### src/rtl/mem_copy_pkg.sv
// Shared widths, FSM state encoding and address helper for the memory copy engine.
package mem_copy_pkg;

    localparam int ADDR_W = 16;
    localparam int DATA_W = 16;
    localparam int CNT_W  = 9;

    typedef enum logic [1:0] {
        IDLE  = 2'd0,
        READ  = 2'd1,
        WRITE = 2'd2,
        DONE  = 2'd3
    } copy_state_t;

    // Base plus word index.
    // The sum is 16 bits wide, so addresses wrap from 0xFFFF back to 0x0000.
    function automatic logic [ADDR_W-1:0] word_addr(input logic [ADDR_W-1:0] base,
                                                    input logic [CNT_W-1:0]  idx);
        return base + ADDR_W'(idx);
    endfunction

endpackage

### src/rtl/copy_checksum.sv
// Running checksum of the words read during a copy.
// Instantiated only when COPY_CHECKSUM_EN is defined.
module copy_checksum
    import mem_copy_pkg::*;
(
    input  logic              clk,
    input  logic              reset,
    input  logic              clear,
    input  logic              add_en,
    input  logic [DATA_W-1:0] add_data,
    output logic [DATA_W-1:0] sum
);

    // Modulo-2^16 accumulation.
    // Restarted by every accepted copy request; holds its value while the engine idles.
    always_ff @(posedge clk) begin
        if (reset) begin
            sum <= '0;
        end else if (clear) begin
            sum <= '0;
        end else if (add_en) begin
            sum <= sum + add_data;
        end
    end

endmodule

### src/rtl/mem_copy_engine.sv
// Word-by-word RAM-to-RAM copy engine: read one word, write it, advance, repeat.
// Optional feature: define COPY_CHECKSUM_EN to add the Checksum output and its accumulator.
module mem_copy_engine
    import mem_copy_pkg::*;
(
    input  logic              clk,
    input  logic              reset,
    input  logic              Start,
    input  logic [ADDR_W-1:0] SrcAddress,
    input  logic [ADDR_W-1:0] DstAddress,
    input  logic [CNT_W-1:0]  WordCount,
    output logic              Busy,
    output logic              Done,
    output logic [ADDR_W-1:0] DataAddress,
    output logic              ReadMem,
    output logic              WriteMem,
    output logic [DATA_W-1:0] DataIn,
    input  logic [DATA_W-1:0] DataOut
`ifdef COPY_CHECKSUM_EN
    ,
    output logic [DATA_W-1:0] Checksum
`endif
);

    copy_state_t       state;
    copy_state_t       next_state;
    logic [ADDR_W-1:0] src_q;
    logic [ADDR_W-1:0] dst_q;
    logic [CNT_W-1:0]  count_q;
    logic [CNT_W-1:0]  idx_q;
    logic [DATA_W-1:0] buffer_q;
    logic              accept_start;
    logic              last_word;

    assign accept_start = (state == IDLE) && Start;
    assign last_word    = ((idx_q + CNT_W'(1)) == count_q);

    // State register.
    always_ff @(posedge clk) begin
        if (reset) begin
            state <= IDLE;
        end else begin
            state <= next_state;
        end
    end

    // Operand latch, word index and data buffer.
    // Operands are captured only on an accepted start, so later input changes are ignored.
    always_ff @(posedge clk) begin
        if (reset) begin
            src_q    <= '0;
            dst_q    <= '0;
            count_q  <= '0;
            idx_q    <= '0;
            buffer_q <= '0;
        end else begin
            case (state)
                IDLE: begin
                    if (Start) begin
                        src_q   <= SrcAddress;
                        dst_q   <= DstAddress;
                        count_q <= WordCount;
                        idx_q   <= '0;
                    end
                end
                READ: begin
                    buffer_q <= DataOut;
                end
                WRITE: begin
                    idx_q <= idx_q + CNT_W'(1);
                end
                default: begin
                end
            endcase
        end
    end

    // Next-state logic and RAM port drive.
    // The port is quiet (zero address and data) outside READ and WRITE.
    always_comb begin
        next_state  = state;
        Busy        = 1'b0;
        Done        = 1'b0;
        ReadMem     = 1'b0;
        WriteMem    = 1'b0;
        DataAddress = '0;
        DataIn      = '0;
        case (state)
            IDLE: begin
                if (Start) begin
                    next_state = (WordCount != '0) ? READ : DONE;
                end
            end
            READ: begin
                Busy        = 1'b1;
                ReadMem     = 1'b1;
                DataAddress = word_addr(src_q, idx_q);
                next_state  = WRITE;
            end
            WRITE: begin
                Busy        = 1'b1;
                WriteMem    = 1'b1;
                DataAddress = word_addr(dst_q, idx_q);
                DataIn      = buffer_q;
                next_state  = last_word ? DONE : READ;
            end
            DONE: begin
                Done       = 1'b1;
                next_state = IDLE;
            end
            default: begin
                next_state = IDLE;
            end
        endcase
    end

`ifdef COPY_CHECKSUM_EN
    copy_checksum u_checksum (
        .clk      (clk),
        .reset    (reset),
        .clear    (accept_start),
        .add_en   (state == READ),
        .add_data (DataOut),
        .sum      (Checksum)
    );
`endif

endmodule

### config.mk
export PLATFORM = ihp-sg13g2
export DESIGN_NAME = mem_copy_engine
export DESIGN_NICKNAME = d
export VERILOG_FILES = /design/src/rtl/mem_copy_pkg.sv /design/src/rtl/copy_checksum.sv /design/src/rtl/mem_copy_engine.sv
export SDC_FILE = /design/constraint.sdc
export NUM_CORES = 1
export LEC_CHECK = 0
export BUFFER_PORTS_ARGS = -buffer_cell sg13g2_buf_2
export CAP_MARGIN = 10
export CORE_AREA = 18 18 132 135
export CTS_CLUSTER_DIAMETER = 200
export DETAILED_ROUTE_END_ITERATION = 10
export DIE_AREA = 0 0 150 153
export PLACE_DENSITY_LB_ADDON = 0.08
export SYNTH_ARGS = -nofsm -noshare
export SYNTH_HDL_FRONTEND = slang
export SYNTH_SLANG_ARGS = --single-unit
### constraint.sdc
create_clock -name clk -period 4.08 [get_ports clk]
set_clock_uncertainty 0.05 [all_clocks]
set_input_delay 0.204 -clock clk [delete_from_list [all_inputs] [get_ports clk]]
set_output_delay 0.204 -clock clk [all_outputs]
set_load 0.02 [all_outputs]
==> impl_metrics.json, run 1 <==
{
  "status": "finished with violations",
  "violations": "max-fanout violations",
  "postCtsSetupBuffers": 0,
  "hold_class": "in2reg",
  "grt_use_metal3_pct": 14.7,
  "drt_iter0_drc": 261,
  "synth.distinct_cells": 33,
  "gr-total-overflow": 0,
  "clockPowerShare_pct": 30.1,
  "pwr-share-seq_pct": 58.8,
  "final.min_clock_period_ps": 2860,
  "internal-power_mw": 1.33,
  "reg2reg_slack_ps": 2050,
  "synthMuxAreaShare_pct": 5.11,
  "finalNetCount": 812,
  "critical_path_depth": 11,
  "htree_levels": 4,
  "setup_viol": 0,
  "avgViaCountPerCell": 5.43,
  "first_pass_iters": 4,
  "cap_viol_max_count": 0,
  "path_class": "reg2out",
  "avgSynthCellArea_um2": 14.4,
  "grt_pass1_vias": 4076,
  "synth_warnings": 1,
  "relSlewSlack_pct": 85.2,
  "tapCellCount": 0,
  "timing.rr.end": "state[1]",
  "hold_depth": 3,
  "clock_latency_ps": 330,
  "grt_pass1_wl_mm": 25.6,
  "synth_flop_cell": "dfrbpq_1",
  "die_area_mm2": 0.0230,
  "slowest_stage": "a221oi_1",
  "grt_max_degree": 17,
  "n_antenna_cell": 0,
  "vias": 4140,
  "grtUsagemetal4_pct": 0,
  "arrival_ps": 2600,
  "p_sw_share_pct": 18.1,
  "cp_common_cell": "a221oi_1",
  "cts_tree": "done",
  "cts_root_buf": "buf_4",
  "syn_area_mm2": 0.00756,
  "syn_inst": 525,
  "antenna_found_initial": 0,
  "end_kind": "output pin",
  "cp_cell_sequence": "nand2b_2 -> buf_1 -> mux2_1 -> a221oi_1 -> a221oi_1 -> nand3_1 -> o21ai_1 -> a221oi_1 -> nand2_2 -> mux4_1 -> buf_2",
  "fin_area_mm2": 0.0101,
  "synth-xor-area-share_pct": 4.61,
  "wl_mm": 16.1,
  "grt_busiest_layer": "Metal2",
  "p_sw_mw": 0.295,
  "cts_buffer_depth": 2,
  "wl_per_cell_um": 21.1,
  "setup_ws_ps": 1220,
  "fmax_mhz": 350,
  "clk_pin_slew_worst_paths_ps": 30,
  "yosys.area.top_type_share_pct": 44.1,
  "cpPeakStageDelay_ps": 350,
  "die_x_um": 150,
  "slew_violations": 0,
  "cp-endpoint": "DataAddress[13]",
  "reg2reg_depth": 10,
  "row_count": 30,
  "crit_fanout": 8,
  "area_growth_pct": 33.6,
  "place_ws_ps": 1600,
  "tns_ps": 0,
  "synth_most_common_cell": "nand2_1",
  "final_core_util_pct": 78.3,
  "finalHoldWorstSlack_ps": 7.97,
  "cts_sinks": 68,
  "synthTopCellsByCount": "nand2_1, a21oi_1, dfrbpq_1",
  "gp_congestion": 0.507,
  "drv_fanout": 1,
  "antenna_left": 0,
  "die_h_um": 153,
  "post-route-period-util_pct": 70.0,
  "io_buffers": 95,
  "grtUsageTotal_pct": 9.64,
  "yosys.area.top_type": "dfrbpq_1",
  "synth.area.top_cells": "dfrbpq_1, nand2_1, a21oi_1",
  "peakVddDrop_v": 0.00472,
  "hold_viol": 0,
  "startpoint": "state[0]",
  "worstMarginPinSlew_ps": 370,
  "seq_area_frac_synth_pct": 44.1,
  "drc": 0,
  "drive_above_1_share_pct": 15.4,
  "power.density_mw_per_mm2": 161,
  "cts_buffers": 17,
  "r2r_start": "idx_q[0]",
  "hpwl_mm": 12.2,
  "cp_data_required_time_ps": 3830,
  "synth_comb_area_leader": "simple AND/OR/NAND/NOR gates",
  "io-pin-count": 96,
  "startpoint_type": "flop",
  "ys_ff_latch": 68,
  "place_area_mm2": 0.00882,
  "combPwrFrac_pct": 11.0,
  "synth_compound_area_share_pct": 13.8,
  "leakagePower_nw": 243,
  "initial_core_util_pct": 58.6,
  "yosys.area_share.simple_pct": 26.2,
  "grt_use_metal2_pct": 24.8,
  "rsz0062_at_grt": "false",
  "path_buf_inv": 2,
  "design.core.area_mm2": 0.0129,
  "path_delay_family": "compound AO/OA/AOI/OAI gates"
}
## what timing repair did
| action | 4_1_cts | 5_1_grt |
|---|---|---|
| hold buffers | 45 | 5 |
| endpoints found under the hold margin | 41 | 4 |
| resized for setup | 0 | 0 |
## worst min path at each step
stage / startpoint / to / slack, ps
finish: DataOut[9] / buffer_q[9] / 8
global route: DataOut[9] / buffer_q[9] / 0.4
CTS: SrcAddress[5] / src_q[5] / 0.08
detailed placement: dst_q[6] / dst_q[6] / 240
global placement: buffer_q[5] / buffer_q[5] / 240
floorplan: buffer_q[0] / buffer_q[0] / 230
## layout by cell type, fill, tap and decap left out, drive strengths merged
master,instances
nand2,132
and2,27
mux2,19
nand3b,6
o21ai,18
nand2b,5
nor4,3
nand3,5
nor2,36
and3,5
dfrbpq,68
tiehi,68
a221oi,4
xnor2,12
mux4,1
nor2b,10
nor3,6
xor2,12
a22oi,11
nand4,5
or4,1
buf,151
dlygate4sd3,50
or2,3
a21o,3
a21oi,73
inv,28
## power groups by stage
stage	combinational, mW	sequential [mW]	clock (mW)
3_5_place_dp	0.146	0.968	0
6_report	0.180	0.959	0.491
5_1_grt	0.199	0.962	0.529
4_1_cts	0.174	0.959	0.498
2_1_floorplan	0.100	0.962	0
3_3_place_gp	0.142	0.967	0
## state kept, by name, summed over array words and instances, names as in the netlist
name,cells
buffer_q,16
dst_q,16
src_q,16
count_q,9
idx_q,9
state,2
## area by class of cell
cell class                      count  area, um2
Clock buffer                       17        392
Inverter                           16       99.8
Fill cell                         562       2800
Timing Repair Buffer              184       1960
Tie cell                           68        494
Sequential cell                    68       3330
Multi-Input combinational cell    397       3750
Clock inverter                     12       65.3
## stage by stage
step	total power, mW	cells
6_report	1.63	762
5_1_grt	1.69	762
4_1_cts	1.63	757
3_5_place_dp	1.11	683
3_3_place_gp	1.11	683
2_1_floorplan	1.06	592
## worst register-to-register path, delay by kind of cell (launching register included)
family          cells  stage delay (ps)
buf+inv             1              200
flops               1              260
simple gates        5             1050
compound gates      4              350
## kinds of logic (layout without fill, tap and decap cells)
| logic type | count (synthesis) | count (layout) |
|---|---|---|
| xor gates and xnor gates | 24 | 24 |
| DFF | 68 | 68 |
| muxes | 20 | 20 |
| buffers and inverters | 59 | 229 |
| AOI/OAI and AO/OA | 109 | 109 |
| other | 1 | 68 |
| and+or+nand+nor | 244 | 244 |
## routing by layer
metal	share of wire, %	wire length [um]	up-vias
Metal5	0.075	12	-
Metal4	4.5	731	2
Metal3	42	6790	123
Metal2	53	8550	1833
Metal1	-	-	2182
Power figures use the tool's default switching activity.
==> run 2: changes to the inputs <==
CORE_AREA = 18 18 136 139   (was 18 18 132 135)
DIE_AREA = 0 0 154 157   (was 0 0 150 153)
clock period = 3 ns   (was 4.08 ns; I/O delays follow)
==> run 2 against run 1 <==
The run still ends with max-fanout violations unresolved. Sequential share of layout area is 0.76 points lower. Count of clock-buffer cells in the layout did not move. Global-route usage fell by 0.17 points. Cell area up 2.4%.
==> impl_metrics.json, run 2 (synthesis results as in run 1) <==
{
  "crit_fanout": 7,
  "vias": 4194,
  "path_class": "reg2out",
  "drive_above_1_share_pct": 15.0,
  "antenna_found_initial": 0,
  "p_sw_share_pct": 18.4,
  "leakagePower_nw": 287,
  "cts_buffers": 17,
  "area_growth_pct": 36.8,
  "final_cell_mix": "nand2_1, buf_2, a21oi_1, dfrbpq_1, tiehi",
  "tapCellCount": 0,
  "initial_core_util_pct": 54.8,
  "io-pin-count": 96,
  "reg2reg_depth": 10,
  "clock_latency_ps": 330,
  "cts_tree": "done",
  "gr-total-overflow": 0,
  "grt_pass1_wl_mm": 26.4,
  "placed_cells": 686,
  "cap_viol_max_count": 0,
  "combPwrFrac_pct": 11.4,
  "fmax_mhz": 360,
  "cts_buffer_depth": 2,
  "status": "finished with violations",
  "n_antenna_cell": 0,
  "first_pass_iters": 4,
  "final_core_util_pct": 75.0,
  "worstMarginPinSlew_ps": 341,
  "grt_max_degree": 17,
  "cts_root_buf": "buf_4",
  "finalNetCount": 830,
  "top_regs": "buffer_q x16, dst_q x16, src_q x16",
  "drc": 0,
  "clockPowerShare_pct": 30.2,
  "tns_ps": 0,
  "post-route-period-util_pct": 92.7,
  "grt_use_metal2_pct": 24.9,
  "avgViaCountPerCell": 5.38,
  "arrival_ps": 2580,
  "peakVddDrop_v": 0.00337,
  "cts_sinks": 68,
  "drv_fanout": 1,
  "internal-power_mw": 1.82,
  "grt_busiest_layer": "Metal2",
  "relSlewSlack_pct": 86.4,
  "die_x_um": 154,
  "drt_iter0_drc": 231,
  "cts_resized": 0,
  "hold_viol": 0,
  "grt_use_metal3_pct": 14.2,
  "pwr-share-seq_pct": 58.4,
  "end_kind": "output pin",
  "design.core.area_mm2": 0.0138,
  "layout_commonest_cell": "nand2_1",
  "cp_data_required_time_ps": 2800,
  "hpwl_mm": 12.2,
  "antenna_left": 0,
  "violations": "max-fanout violations",
  "clk_pin_slew_worst_paths_ps": 30,
  "grtUsagemetal4_pct": 0.272,
  "instances_no_fill": 780,
  "power.density_mw_per_mm2": 216,
  "setup_viol": 0,
  "startpoint_type": "flop",
  "hold_class": "in2reg",
  "p_sw_mw": 0.410,
  "grt_pass1_vias": 4286,
  "slew_violations": 0,
  "wl_per_cell_um": 20.9,
  "final.min_clock_period_ps": 2780,
  "die_h_um": 157,
  "wl_mm": 16.3,
  "row_count": 31,
  "grtUsageTotal_pct": 9.47,
  "die_area_mm2": 0.0242,
  "gp_congestion": 0.506,
  "nFillCells": 624,
  "hold_depth": 4,
  "rsz0062_at_grt": "false",
  "io_buffers": 95,
  "htree_levels": 4
}
-- run 2: worst paths after layout --
kind,startpoint,endpoint,slack [ps]
worst min register to register,buffer_q[2],buffer_q[2],250
worst max-delay path,state[0],DataAddress[13],220
worst min-delay path,Start,count_q[8],70
worst max register to register,idx_q[1],state[1],1110
-- run 2: repair_timing --
item | CTS | global route
endpoints found under the hold margin | 57 | 0
hold buffers | 62 | 0
setup buffers | 0 | 3
setup endpoints to repair | 0 | 1
-- run 2: layout make-up --
class / count / area, um2 / share of cell area (%)
Multi-Input combinational cell: 397 / 3750 / 36.3
Sequential cell: 68 / 3330 / 32.2
Timing Repair Buffer: 202 / 2200 / 21.3
Tie cell: 68 / 494 / 4.77
Clock buffer: 17 / 392 / 3.79
Inverter: 16 / 99.8 / 0.965
Clock inverter: 12 / 65.3 / 0.632
-- run 2: layer usage --
metal / share of wire, % / routed length (um)
Metal2: 55 / 8910
Metal5: 0 / 0
Metal4: 2.4 / 394
Metal3: 43 / 6970
-- run 2: power groups by stage --
stage          combinational, mW  clock [mW]  sequential, mW
4_1_cts                    0.250       0.689            1.30
3_5_place_dp               0.201           0            1.32
3_3_place_gp               0.195           0            1.32
5_1_grt                    0.282       0.726            1.31
2_1_floorplan              0.137           0            1.31
6_report                   0.255       0.675            1.30
-- run 2: through the flow --
| step | hold slack (ps) | power [mW] | setup WS, ps | cell area (um2) |
|---|---|---|---|---|
| after floorplan | 206 | 1.45 | 1120 | 8040 |
| after global placement | 236 | 1.51 | 645 | 8850 |
| after detailed placement | 242 | 1.52 | 543 | 8850 |
| after CTS | 69.2 | 2.24 | 185 | 10300 |
| after global routing | 76.2 | 2.32 | 38.6 | 10300 |
| final | 72.7 | 2.24 | 220 | 10300 |
-- run 2: critical path, cell delays in order, from the launching register on --
cell	delay (ps)
dfrbpq_1	260
nand2b_2	220
buf_1	220
mux2_1	210
a21o_1	130
a221oi_1	310
nand3_1	150
o21ai_1	140
a221oi_1	180
nand2_2	90
mux4_1	240
buf_2	100
==> run 3: changes to the inputs <==
CORE_AREA = 18 18 154 123   (was 18 18 136 139)
DIE_AREA = 0 0 172 141   (was 0 0 154 157)
==> run 3 against run 2 <==
The flow still finishes with violations (max-fanout violations). Cell count fell by 0.90%. Count of clock-buffer cells in the layout did not move. Clock power rose by 2%. Die area rose by 0.31%. Sequential power barely moved. Utilization fell by 0.61 points. Sequential cell count did not move.
==> impl_metrics.json, run 3 (synthesis results as in run 1) <==
{
  "first_pass_iters": 4,
  "layout_commonest_cell": "nand2_1",
  "peakVddDrop_v": 0.00355,
  "clk_pin_slew_worst_paths_ps": 40,
  "rsz0062_at_grt": "false",
  "hold_viol": 0,
  "fin_area_mm2": 0.0103,
  "leakagePower_nw": 293,
  "drt_iter0_drc": 296,
  "hpwl_mm": 12.8,
  "status": "finished with violations",
  "cts_tree": "done",
  "gr-total-overflow": 0,
  "power.density_mw_per_mm2": 219,
  "cts_sinks": 68,
  "grtUsageTotal_pct": 9.83,
  "cts_buffers": 17,
  "cts_root_buf": "buf_4",
  "setup_viol": 0,
  "final_cell_mix": "nand2_1, buf_2, a21oi_1, dfrbpq_1, tiehi",
  "wl_mm": 17.0,
  "antenna_left": 0,
  "gp_congestion": 0.517,
  "die_area_mm2": 0.0243,
  "io_buffers": 95,
  "arrival_ps": 2610,
  "postCtsSetupBuffers": 0,
  "die_x_um": 172,
  "tapCellCount": 0,
  "design.core.area_mm2": 0.0138,
  "end_kind": "output pin",
  "slew_violations": 0,
  "htree_levels": 4,
  "area_growth_pct": 36.0,
  "clock_latency_ps": 330,
  "initial_core_util_pct": 54.7,
  "startpoint_type": "flop",
  "n_antenna_cell": 0,
  "grt_pass1_wl_mm": 27.3,
  "violations": "max-fanout violations",
  "worstMarginPinSlew_ps": 381,
  "finalHoldWorstSlack_ps": 113,
  "die_h_um": 141,
  "hold_buffers": 61,
  "row_count": 27,
  "drv_fanout": 1,
  "wl_per_cell_um": 22.0,
  "fmax_mhz": 356,
  "place_area_mm2": 0.00883,
  "top_regs": "buffer_q x16, dst_q x16, src_q x16",
  "post-route-period-util_pct": 93.5,
  "tns_ps": 0,
  "cap_viol_max_count": 0,
  "drive_above_1_share_pct": 15.3,
  "final.min_clock_period_ps": 2810,
  "drc": 0,
  "vias": 4230,
  "finalNetCount": 823,
  "hold_class": "in2reg",
  "crit_fanout": 8,
  "grt_max_degree": 17,
  "io-pin-count": 96,
  "antenna_found_initial": 0,
  "cp_data_required_time_ps": 2800,
  "nFillCells": 635,
  "path_class": "reg2out",
  "grt_pass1_vias": 4333,
  "relSlewSlack_pct": 84.8,
  "cts_buffer_depth": 2,
  "avgViaCountPerCell": 5.47,
  "cts_resized": 0
}
[run 3: path summary, 6_finish.rpt]
check	start	to	slack, ps	cells after the start
worst max register to register	idx_q[0]	state[1]	1050	10
worst max-delay path	state[0]	DataAddress[13]	190	11
worst min register to register	src_q[6]	src_q[6]	250	2
worst min-delay path	Start	src_q[7]	110	4
[run 3: layout make-up]
class                   instances  area (um2)  share of cell area (%)
multi-input cells             397        3750                    36.5
clock inverters                12        65.3                   0.635
repair buffers                195        2140                    20.8
clock buffers                  17         392                    3.81
tie cells                      68         494                    4.80
inverters                      16        99.8                   0.971
flip-flops and latches         68        3330                    32.4
[run 3: power by group]
| group | internal [mW] | switching (mW) | total [mW] |
|---|---|---|---|
| combinational | 0.126 | 0.128 | 0.254 |
| sequential | 1.28 | 0.0229 | 1.31 |
| clock | 0.413 | 0.275 | 0.688 |
| total | 1.82 | 0.425 | 2.25 |
[run 3: metal layers]
layer | track usage [%] | vias up | routed length (um)
Metal5 | 0 | - | 55
Metal2 | 24.5 | 1887 | 8580
Metal1 | - | 2202 | -
Metal4 | 0.412 | 5 | 791
Metal3 | 15.4 | 136 | 7570
[run 3: per-stage QoR]
stage	std cells	worst slack (ps)	power (mW)	util, %
2_1_floorplan	592	1120	1.45	-
3_3_place_gp	683	714	1.51	63.9
3_5_place_dp	683	590	1.52	63.9
4_1_cts	773	220	2.26	74.4
5_1_grt	773	19.1	2.33	74.4
6_report	773	194	2.25	74.4
[run 3: critical path, stage by stage, from the launching register on]
cell	delay, ps
dfrbpq_1	270
nand2b_2	180
buf_2	200
mux2_1	210
a21o_1	140
a221oi_1	330
nand3_1	150
o21ai_1	140
a221oi_1	190
nand2_2	90
mux4_1	250
buf_2	110
